File: config.mk
export PLATFORM = asap7
export DESIGN_NAME = bldcm_deadtime
export DESIGN_NICKNAME = d
export VERILOG_FILES = /design/src/rtl/bldcm_deadtime.sv
export SDC_FILE = /design/constraint.sdc
export NUM_CORES = 1
export LEC_CHECK = 0
export BUFFER_PORTS_ARGS = -buffer_cell BUFx2_ASAP7_75t_R
export CORE_MARGIN = 2
export CORE_UTILIZATION = 40
export CORNER = TC
export DETAILED_ROUTE_END_ITERATION = 8
export GPL_ROUTABILITY_DRIVEN = 0
export GPL_TIMING_DRIVEN = 0
export PLACE_DENSITY = 0.62
export SLEW_MARGIN = 30
export SYNTH_ARGS = -nofsm -noshare
export SYNTH_HDL_FRONTEND = slang
export SYNTH_SLANG_ARGS = --single-unit
File: constraint.sdc
# times in ps, capacitances in fF
create_clock -name iClock -period 330 [get_ports iClock]
set_input_delay 33 -clock iClock [delete_from_list [all_inputs] [get_ports iClock]]
set_output_delay 33 -clock iClock [all_outputs]
set_load 1 [all_outputs]
File: src/rtl/bldcm_deadtime.sv
// rtl/bldcm_deadtime.sv - dead-time insertion and shoot-through guard for six BLDC gate drives
module bldcm_deadtime #(
  parameter logic [7:0] pDeadCycles = 8'd50
) (
  input  logic iClock,
  input  logic iReset_n,
  input  logic iEnable,
  input  logic iFaultClear,
  input  logic iUh,
  input  logic iUl,
  input  logic iVh,
  input  logic iVl,
  input  logic iWh,
  input  logic iWl,
  output logic oUh,
  output logic oUl,
  output logic oVh,
  output logic oVl,
  output logic oWh,
  output logic oWl,
  output logic oFault
);

  typedef enum logic [1:0] {
    G_OFF  = 2'd0,
    G_HIGH = 2'd1,
    G_LOW  = 2'd2
  } gate_t;

  // Channel index 0 = U, 1 = V, 2 = W.
  logic [2:0] req_h;
  logic [2:0] req_l;
  logic [2:0] illegal;
  logic       fault_set;
  logic       force_off;

  gate_t      gate [3];
  logic [7:0] cnt  [3];
  gate_t      want [3];

  assign req_h     = {iWh, iVh, iUh};
  assign req_l     = {iWl, iVl, iUl};
  assign illegal   = req_h & req_l;
  assign fault_set = iEnable & (|illegal);

  // A fault being raised this cycle already forces every gate off on the same
  // edge, so no switch is ever left on while the fault flag rises.
  assign force_off = ~iEnable | oFault | fault_set;

  // Decode the effective request per channel; ILLEGAL falls through to OFF.
  always_comb begin
    for (int i = 0; i < 3; i++) begin
      want[i] = G_OFF;
      if (!force_off) begin
        if (req_h[i] && !req_l[i]) begin
          want[i] = G_HIGH;
        end else if (req_l[i] && !req_h[i]) begin
          want[i] = G_LOW;
        end
      end
    end
  end

  // Per-channel gate state and saturating dead counter; any change of an active
  // gate goes through OFF and restarts the dead interval.
  always_ff @(posedge iClock or negedge iReset_n) begin
    if (!iReset_n) begin
      for (int i = 0; i < 3; i++) begin
        gate[i] <= G_OFF;
        cnt[i]  <= 8'd0;
      end
    end else begin
      for (int i = 0; i < 3; i++) begin
        if (gate[i] != G_OFF) begin
          if (want[i] != gate[i]) begin
            gate[i] <= G_OFF;
            cnt[i]  <= 8'd1;
          end
        end else if (cnt[i] < pDeadCycles) begin
          cnt[i] <= cnt[i] + 8'd1;
        end else if (want[i] != G_OFF) begin
          gate[i] <= want[i];
        end
      end
    end
  end

  // Sticky fault flag; a new set wins over a simultaneous clear.
  always_ff @(posedge iClock or negedge iReset_n) begin
    if (!iReset_n) begin
      oFault <= 1'b0;
    end else if (fault_set) begin
      oFault <= 1'b1;
    end else if (iFaultClear) begin
      oFault <= 1'b0;
    end
  end

  assign oUh = (gate[0] == G_HIGH);
  assign oUl = (gate[0] == G_LOW);
  assign oVh = (gate[1] == G_HIGH);
  assign oVl = (gate[1] == G_LOW);
  assign oWh = (gate[2] == G_HIGH);
  assign oWl = (gate[2] == G_LOW);

endmodule

==> out/results.ini, run 1 <==
[die]
core_area_um2 = 67.36
dieArea_um2 = 153.4
die_h_um = 12.39
num_rows = 30
io_pins = 17
die_w_um = 12.39
initial_core_util_pct = 41.75

[final_layout]
fin_nets = 278
syn_to_final_growth_pct = 19.13
final_common_cell = BUFx2
antenna_cells = 0
drive_gt1_share_pct = 30.48
n_fill_cell = 354
finalNonFillerCells = 329
final_cell_mix = BUFx2 (33), DFFASRHQNx1 (31), TIEHIx1 (31)

[drt]
route.m4.wl_um = 39
first_iter_violations = 75
dr.pass1.iters = 4
drt-total-wl_um = 505
wl_m3_um = 235
wire_per_inst_um = 1.535
vias = 2064
vias_per_cell = 6.274
drt-m2-wl_um = 214
ant_nets = 0
drc_errors = 0

[power]
p_clk_share_pct = 18.5
pwr-share-seq_pct = 35.5
sw_frac_of_total_pct = 36.83
p_leak_uw = 0.02474
switchingPower_uw = 149.6
powerDensity_nw_per_um2 = 12120
combPwrFrac_pct = 45.9
power.internal_uw = 256.5
ir_worst_vdd_uv = 2363

[sta]
final-hold-violation-count = 0
worst_pin_slew_ps = 139.0
max_slew_margin_pct = 56.55
finalSetupTns_ps = 0
min_period_ps = 264.2
rsz0062_at_grt = no
setup_viol = 0
drv_slew = 0
max_freq_mhz = 3785
fin_skew_ps = 4.318
fin_crit_sh_pct = 80.05

[synth]
ys_seq_area_share_pct = 41.78
postSynthAreaPerCell_um2 = 0.1339
netlist-cell-type-count = 29
syn_area_um2 = 28.13
synth_warnings = 1
synthCells = 210
ys_seq_elements = 31

[worst_setup_path]
crit_path_max_incr_delay_ps = 58
arrival_ps = 299
path_max_fanout = 10
endpoint_kind = flip-flop
cp_data_required_time_ps = 365
critPathSlowestCell = DFFASRHQNx1
criticalPathCategory = reg -> reg
timing.critical_path.mode_cell = BUFx2
cp_cell_sequence = BUFx2 -> AND4x1 -> OAI21x1 -> BUFx2 -> OR2x2 -> NAND2x1 -> OA21x2
worstSetupStartpointType = flip-flop

[worst_hold_path]
holdCritPathClass = in -> async

[clock_network]
cts_tree = built
clkSinkCount = 31
cts_made_buffers = 5
clk_latency_ps = 50
root_buffer = BUFx2
cts.reportedPaths.clkPinSlew_ps = 29
htree_num_levels = 2
postCtsSetupBuffers = 0
cts_buffer_depth = 2

[global_routing]
first_global_vias = 1826
overflow = 0
grt_pass1_wl_um = 837
grt_start_max_net_pins = 32
grtUsageTotal_pct = 4.149

[placement]
dpl.hpwl_um = 368.8
io_buffers = 16
place_inst = 316

[outcome]
status = completed

[flow_run]
maxCapViolCount = 0

-- what timing repair did --
item / 4_1_cts / 5_1_grt
setup endpoints to repair: 0 / 0
hold buffers: 1 / 4
resized for setup: 0 / 0
endpoints found under the hold margin: 1 / 4
-- state kept, by name, indices dropped and copies added (netlist names) --
name and cells:
cnt 24, gate 6, oFault 1
-- cells by family (layout without fill, tap and decap cells) --
| group | after synthesis | in the layout | share of synthesized area [%] |
|---|---|---|---|
| and+or+nand+nor | 85 | 85 | 27.68 |
| AOI/OAI and AO/OA | 54 | 54 | 22.29 |
| buffers and inverters | 36 | 65 | 6.376 |
| DFF | 31 | 31 | 41.78 |
| xor gates and xnor gates | 3 | 3 | 1.711 |
| other | 1 | 31 | 0.1555 |
-- synth_stat cells (all sizes together) --
cell type / number / area (um2)
AND4: 7 / 0.7144
OA211: 8 / 0.9331
AO32: 3 / 0.3499
OR5: 3 / 0.3499
DFFASRHQN: 31 / 11.75
NOR2: 13 / 1.196
OA21: 9 / 0.9185
OR4: 3 / 0.3062
AOI22: 1 / 0.1458
AO211: 2 / 0.4666
BUF: 7 / 0.5249
AND3: 22 / 1.925
NAND2: 5 / 0.4957
AO22: 2 / 0.2624
AO222: 1 / 0.1750
OR3: 12 / 1.050
AOI211: 1 / 0.1750
INV: 29 / 1.268
AO21: 14 / 1.225
AOI21: 3 / 0.3499
OR2: 8 / 0.6998
XOR2: 3 / 0.4811
OAI21: 9 / 1.050
OA31: 1 / 0.2187
AND2: 12 / 1.050
TIEHI: 1 / 0.04374
-- final timing paths --
kind / end / slack (ps) / cells past startpoint / from
max in group asynchronous: cnt[8] / 297 / 1 / iReset_n
min in group iClock: gate[3] / 4 / 2 / iVl
max: cnt[1] / 66 / 7 / gate[0]
max reg2reg: cnt[1] / 66 / 7 / gate[0]
min: gate[5] / 2 / 1 / iReset_n
min reg2reg: cnt[13] / 57 / 1 / cnt[13]
-- final cells by class --
cell class	instances	area, um2	area share [%]
Buffer	7	0.5249	1.567
Clock buffer	8	0.7873	2.350
Inverter	29	1.268	3.786
Multi-Input combinational cell	142	14.54	43.39
Sequential cell	31	11.75	35.07
Tap cell	60	1.750	5.222
Tie cell	31	1.356	4.047
Timing Repair Buffer	21	1.531	4.569
-- per-layer routing --
layer | vias to the layer above | part of all wire, % | track usage (%)
M7 | - | 0 | 0
M6 | 0 | 0 | 0
M5 | 0 | 3.2 | 1.394
M4 | 17 | 7.7 | 1.884
M3 | 96 | 47 | 7.447
M2 | 1133 | 42 | 9.704
M1 | 818 | - | -
-- per-stage QoR --
step	power, uW	hold slack [ps]	utilization, %	setup WS (ps)	cell area [um2]
after global placement	330.7	58.08	48.03	67.83	32.35
after CTS	407.1	0.7520	49.31	64.51	33.21
after global routing	423.7	0.2153	49.74	54.29	33.50
final	406.1	1.685	49.74	65.82	33.50
after detailed placement	332.7	58.42	48.03	69.34	32.35
after floorplan	309.6	11.84	-	79.62	29.44
-- power by group through the flow --
stage	Clock [uW]	Sequential [uW]	Combinational (uW)
final	75.1	144	187
after floorplan	0	144	166
after global routing	80.7	146	197
after global placement	0	147	184
after detailed placement	0	147	186
after CTS	76.7	144	186
-- critical path: cells and delay by family (launching register included) --
family / cells / cell delay (ps)
AND/OR/NAND/NOR: 3 / 80
AO/OA/AOI/OAI: 2 / 42
flip-flops: 1 / 58
buffers and inverters: 2 / 68
(Power assumes the default switching activity.)
==> inputs of run 2 (changes only) <==
==> constraint.sdc (replaced) <==
# times in ps, capacitances in fF
create_clock -name iClock -period 270 [get_ports iClock]
set_input_delay 27 -clock iClock [delete_from_list [all_inputs] [get_ports iClock]]
set_output_delay 27 -clock iClock [all_outputs]
set_load 1 [all_outputs]
==> run 2 against run 1 <==
Against the previous run:
- combinational power rose by 22%
- flip-flop and latch count did not move
- non-clock buffer count rose by 4
- die area did not move
- largest power group unchanged
- register-to-register slack got worse by 59 ps
- clock power rose by 23%
- global-route usage barely moved
- sequential power rose by 22%
- clock skew rose by 0.33 ps
==> out/results.ini, run 2 (synthesis results as in run 1) <==
[outcome]
status = completed  ; unchanged

[worst_setup_path]
reg2regPathDepth = 6  ; was 7
crit_path_max_incr_delay_ps = 73  ; was 58 ps
r2r_start = oFault  ; was gate[0]
cp_data_required_time_ps = 302  ; was 365 ps
cp_cell_sequence = NAND2x2 -> AO21x1 -> OR5x1 -> AO21x1 -> BUFx3 -> OAI21x1  ; was BUFx2 -> AND4x1 -> OAI21x1 -> BUFx2 -> OR2x2 -> NAND2x1 -> OA21x2
cp.depth = 6  ; was 7
critPathSlowestCell = DFFASRHQNx1  ; unchanged
endpoint_kind = flip-flop  ; unchanged
arrival_ps = 294  ; was 299 ps
path_delay_family = simple AND/OR/NAND/NOR gates  ; unchanged
timing.critical_path.mode_cell = AO21x1  ; was BUFx2
crit_path_start = oFault  ; was gate[0]
path_max_fanout = 6  ; was 10
criticalPathCategory = reg -> reg  ; unchanged
path_buf_inv = 1  ; was 2
worstSetupStartpointType = flip-flop  ; unchanged

[global_routing]
grtUsageTotal_pct = 4.181  ; was 4.149%
grt_start_max_net_pins = 32  ; unchanged
grt_pass1_wl_um = 847  ; was 837 um
overflow = 0  ; unchanged
first_global_vias = 1860  ; was 1826

[sta]
min_period_ps = 262.7  ; was 264.2 ps
fin_crit_sh_pct = 97.29  ; was 80.05%
fin_skew_ps = 4.648  ; was 4.318 ps
setup_viol = 0  ; unchanged
finalSetupTns_ps = 0  ; unchanged
final-hold-violation-count = 0  ; unchanged
worst_pin_slew_ps = 138.7  ; was 139.0 ps
rsz0062_at_grt = no  ; unchanged
max_freq_mhz = 3807  ; was 3785 MHz
max_slew_margin_pct = 56.65  ; was 56.55%
drv_slew = 0  ; unchanged

[clock_network]
clk_latency_ps = 51  ; was 50 ps
clkSinkCount = 31  ; unchanged
cts_tree = built  ; unchanged
htree_num_levels = 2  ; unchanged
postCtsSetupBuffers = 0  ; unchanged
cts.reportedPaths.clkPinSlew_ps = 30  ; was 29 ps
cts_made_buffers = 5  ; unchanged
root_buffer = BUFx2  ; unchanged
cts_buffer_depth = 2  ; unchanged

[final_layout]
antenna_cells = 0  ; unchanged
fin_nets = 282  ; was 278
reg_top3 = cnt x24, gate x6, oFault x1  ; unchanged
seq_area_um2 = 11.75  ; unchanged
drive_gt1_share_pct = 31.50  ; was 30.48%
top_register = cnt  ; unchanged
largest_register_ffs = 24  ; unchanged
syn_to_final_growth_pct = 20.22  ; was 19.13%
final_common_cell = BUFx2  ; unchanged
finalNonFillerCells = 333  ; was 329
final_cell_mix = BUFx2 (36), DFFASRHQNx1 (31), TIEHIx1 (31)  ; was BUFx2 (33), DFFASRHQNx1 (31), TIEHIx1 (31)
n_fill_cell = 366  ; was 354
multi_input_area_um2 = 14.54  ; unchanged

[placement]
place_inst = 316  ; unchanged
io_buffers = 16  ; unchanged
dpl.hpwl_um = 368.8  ; unchanged

[worst_hold_path]
holdCritPathClass = in -> async  ; unchanged

[drt]
ant_nets = 0  ; unchanged
drt-total-wl_um = 511  ; was 505 um
wl_m3_um = 237  ; was 235 um
route.m4.wl_um = 44  ; was 39 um
first_iter_violations = 76  ; was 75
wire_per_inst_um = 1.535  ; about the same
drc_errors = 0  ; unchanged
vias = 2064  ; unchanged
dr.pass1.iters = 4  ; unchanged
vias_per_cell = 6.198  ; was 6.274
drt-m2-wl_um = 210  ; was 214 um

[power]
power.total_uw = 498.1  ; was 406.1 uW
ir_worst_vdd_uv = 2900  ; was 2363 uV
powerDensity_nw_per_um2 = 14730  ; was 12120 nW/um2
p_leak_uw = 0.02508  ; was 0.02474 uW

[die]
die_h_um = 12.39  ; unchanged
core_area_um2 = 67.36  ; unchanged
dieArea_um2 = 153.4  ; unchanged
die_w_um = 12.39  ; unchanged
io_pins = 17  ; unchanged
num_rows = 30  ; unchanged
initial_core_util_pct = 41.75  ; unchanged

[flow_run]
maxCapViolCount = 0  ; unchanged

==> run 2: cell count changes in the layout (fill, tap and decap cells not counted) <==
cell   delta
BUFx3     +1
BUFx2     +3
==> run 2: worst paths after layout <==
path | end | slack, ps
max | cnt[11] | 7
min | gate[5] | 11
max reg2reg | cnt[11] | 7
min reg2reg | cnt[13] | 57
max in group asynchronous | cnt[18] | 227
min in group iClock | oFault | 13
==> run 2: layout make-up <==
cell class	instances	area share [%]
flip-flops and latches	31	34.76
repair buffers	25	5.390
well taps	60	5.175
tie cells	31	4.010
clock buffers	8	2.329
multi-input cells	142	42.99
inverters	29	3.752
plain buffers	7	1.596
==> run 2: power breakdown <==
group | switching, uW | total (uW) | internal [uW] | leakage [uW]
combinational | 107 | 229 | 122 | 0.0190
clock | 45.3 | 92.3 | 47.0 | 0.000887
sequential | 31.0 | 176 | 145 | 0.00516
total | 184 | 498 | 314 | 0.0251
==> run 2: timing repair <==
item / in CTS / in global routing
setup endpoints to repair: 0 / 2
endpoints found under the hold margin: 28 / 0
resized for setup: 0 / 1
hold buffers: 9 / 0
==> run 2: metrics by stage <==
stage / utilization, % / setup slack (ps) / instance area [um2] / hold WS [ps]
global route: 50.19 / 0.01141 / 33.81 / 9.420
finish: 50.19 / 7.311 / 33.81 / 11.17
detailed placement: 48.03 / 9.343 / 32.35 / 55.24
CTS: 50.17 / 4.515 / 33.80 / 11.12
global placement: 48.03 / 7.831 / 32.35 / 54.18
floorplan: - / 19.62 / 29.44 / 5.837
==> run 2: layer usage <==
layer | part of all wire [%] | vias to the layer above | track usage [%]
M6 | 0 | 0 | 0
M3 | 46 | 91 | 7.626
M1 | - | 826 | -
M5 | 3.3 | 0 | 1.368
M4 | 8.6 | 17 | 1.779
M7 | 0 | - | 0
M2 | 41 | 1130 | 9.774
==> inputs of run 3 (changes only) <==
--- a/config.mk
+++ b/config.mk
@@ -13,6 +13,7 @@
 export GPL_ROUTABILITY_DRIVEN = 0
 export GPL_TIMING_DRIVEN = 0
 export PLACE_DENSITY = 0.62
+export REMOVE_ABC_BUFFERS = 1
 export SLEW_MARGIN = 30
 export SYNTH_ARGS = -nofsm -noshare
 export SYNTH_HDL_FRONTEND = slang
==> run 3 against run 2 <==
Against the previous run:
- design area stayed put
- clock skew is 0.22 ps higher
- combinational power shrank 4%
- power is 0.79% lower
- clock-buffer cell count stayed put
- flip-flop and latch count unchanged
- cell count fell by 0.30%
- routed wire length is 1.8% higher
- first-iteration DRC count down 12%
- core utilization stayed put
- largest cell class unchanged
==> out/results.ini, run 3 (synthesis results as in run 1) <==
[drt]
drc_errors = 0  ; unchanged
vias = 2100  ; was 2064
wl_m3_um = 255  ; was 237 um
drt-total-wl_um = 520  ; was 511 um
vias_per_cell = 6.325  ; was 6.198
dr.pass1.iters = 3  ; was 4
ant_nets = 0  ; unchanged
first_iter_violations = 67  ; was 76
route.m4.wl_um = 39  ; was 44 um
wire_per_inst_um = 1.566  ; was 1.535 um
drt-m2-wl_um = 215  ; was 210 um

[sta]
setup_viol = 0  ; unchanged
max_slew_margin_pct = 55.24  ; was 56.65%
fin_skew_ps = 4.867  ; was 4.648 ps
drv_slew = 0  ; unchanged
max_freq_mhz = 3890  ; was 3807 MHz
rsz0062_at_grt = no  ; unchanged
final-hold-violation-count = 0  ; unchanged
fin_crit_sh_pct = 95.22  ; was 97.29%
fin_hold_ws_ps = 11.02  ; was 11.17 ps
min_period_ps = 257.1  ; was 262.7 ps
worst_pin_slew_ps = 143.2  ; was 138.7 ps

[power]
pwr-share-seq_pct = 36.7  ; was 35.4%
p_leak_uw = 0.02537  ; was 0.02508 uW
powerDensity_nw_per_um2 = 14610  ; was 14730 nW/um2
p_clk_share_pct = 18.8  ; was 18.5%
sw_frac_of_total_pct = 37.04  ; was 36.87%
power.internal_uw = 311.1  ; was 314.4 uW
switchingPower_uw = 183.1  ; was 183.6 uW
combPwrFrac_pct = 44.5  ; was 46.0%
ir_worst_vdd_uv = 2485  ; was 2900 uV

[placement]
io_buffers = 16  ; unchanged
dpl.hpwl_um = 374.2  ; was 368.8 um

[global_routing]
overflow = 0  ; unchanged
grt_pass1_wl_um = 884  ; was 847 um
grt_start_max_net_pins = 32  ; unchanged
first_global_vias = 1930  ; was 1860
grtUsageTotal_pct = 4.288  ; was 4.181%

[die]
core_area_um2 = 67.36  ; unchanged
io_pins = 17  ; unchanged
die_w_um = 12.39  ; unchanged
die_h_um = 12.39  ; unchanged
num_rows = 30  ; unchanged
dieArea_um2 = 153.4  ; unchanged
initial_core_util_pct = 41.75  ; unchanged

[worst_setup_path]
path_max_fanout = 6  ; unchanged
cp_data_required_time_ps = 305  ; was 302 ps
endpoint_kind = flip-flop  ; unchanged
reg2regPathDepth = 5  ; was 6
rr_endpoint = cnt[19]  ; was cnt[11]
worstSetupStartpointType = flip-flop  ; unchanged
r2r_start = gate[4]  ; was oFault
rrSetupSlack_ps = 13  ; was 7 ps
arrival_ps = 292  ; was 294 ps
criticalPathCategory = reg -> reg  ; unchanged

[clock_network]
clkSinkCount = 31  ; unchanged
cts_tree = built  ; unchanged
clk_latency_ps = 51  ; about the same
cts_buffer_depth = 2  ; unchanged
root_buffer = BUFx2  ; unchanged
htree_num_levels = 2  ; unchanged
cts.reportedPaths.clkPinSlew_ps = 28  ; was 30 ps
cts_made_buffers = 5  ; unchanged

[final_layout]
largest_register_ffs = 24  ; unchanged
syn_to_final_growth_pct = 20.22  ; unchanged
antenna_cells = 0  ; unchanged
n_fill_cell = 385  ; was 366
final_cell_mix = BUFx2 (31), DFFASRHQNx1 (31), TIEHIx1 (31)  ; was BUFx2 (36), DFFASRHQNx1 (31), TIEHIx1 (31)
top_register = cnt  ; unchanged
multi_input_area_um2 = 14.55  ; was 14.54 um2
utilization_pct = 50.19  ; unchanged
reg_top3 = cnt x24, gate x6, oFault x1  ; unchanged
fin_nets = 281  ; was 282
seq_area_um2 = 11.75  ; unchanged
drive_gt1_share_pct = 31.62  ; was 31.50%

[flow_run]
maxCapViolCount = 0  ; unchanged

[outcome]
status = completed  ; unchanged

[worst_hold_path]
holdCritPathClass = in -> async  ; unchanged

run 3: worst max path at each step:
| stage | start | cells after the start | slack (ps) | end |
|---|---|---|---|---|
| floorplan | gate[1] | 5 | 17 | cnt[3] |
| global placement | gate[1] | 5 | -3 | cnt[3] |
| detailed placement | gate[1] | 5 | -3 | cnt[3] |
| CTS | gate[5] | 5 | 4 | cnt[19] |
| global route | cnt[4] | 5 | 6 | gate[1] |
| finish | gate[4] | 5 | 13 | cnt[19] |
run 3: cell type report:
cell class	count	area share, %
Tap cell	60	5.175
Inverter	29	3.752
Sequential cell	31	34.76
Timing Repair Buffer	31	6.943
Tie cell	31	4.010
Clock buffer	8	2.329
Multi-Input combinational cell	142	43.04
run 3: repair_timing:
action | 4_1_cts | 5_1_grt
hold endpoints to repair | 30 | 0
setup buffers | 3 | 3
setup endpoints to repair | 4 | 4
hold buffers | 9 | 0
resized for setup | 0 | 1
run 3: worst max-delay path, cell delays in order (launching register included):
cell	delay (ps)
DFFASRHQNx1	81
INVx1	35
AND3x1	31
OA211x2	34
OA21x2	32
AO211x2	28
run 3: through the flow:
step / TNS [ps] / instance area (um2) / power, uW / setup WS, ps / cells
after floorplan: 0 / 28.91 / 372.6 / 16.61 / 233
after detailed placement: -3.949 / 31.83 / 400.8 / -2.615 / 309
final: 0 / 33.81 / 494.1 / 12.90 / 332
after global placement: -3.236 / 31.83 / 398.3 / -3.146 / 309
after global routing: 0 / 33.81 / 514.9 / 6.284 / 332
after CTS: 0 / 33.53 / 495.2 / 4.416 / 329
run 3: power groups by stage:
stage / clock (uW) / sequential (uW) / combinational, uW
after CTS: 94.9 / 182 / 218
after global placement: 0 / 185 / 213
after detailed placement: 0 / 186 / 215
after floorplan: 0 / 180 / 192
final: 92.7 / 181 / 220
after global routing: 98.7 / 184 / 232
run 3: routing by layer:
layer / vias to the layer above / share of wire, % / GRT usage [%]
M1: 824 / - / -
M2: 1179 / 41 / 9.932
M3: 80 / 49 / 8.325
M4: 17 / 7.5 / 1.675
M5: 0 / 1.9 / 0.9922
M6: 0 / 0 / 0
M7: - / 0 / 0
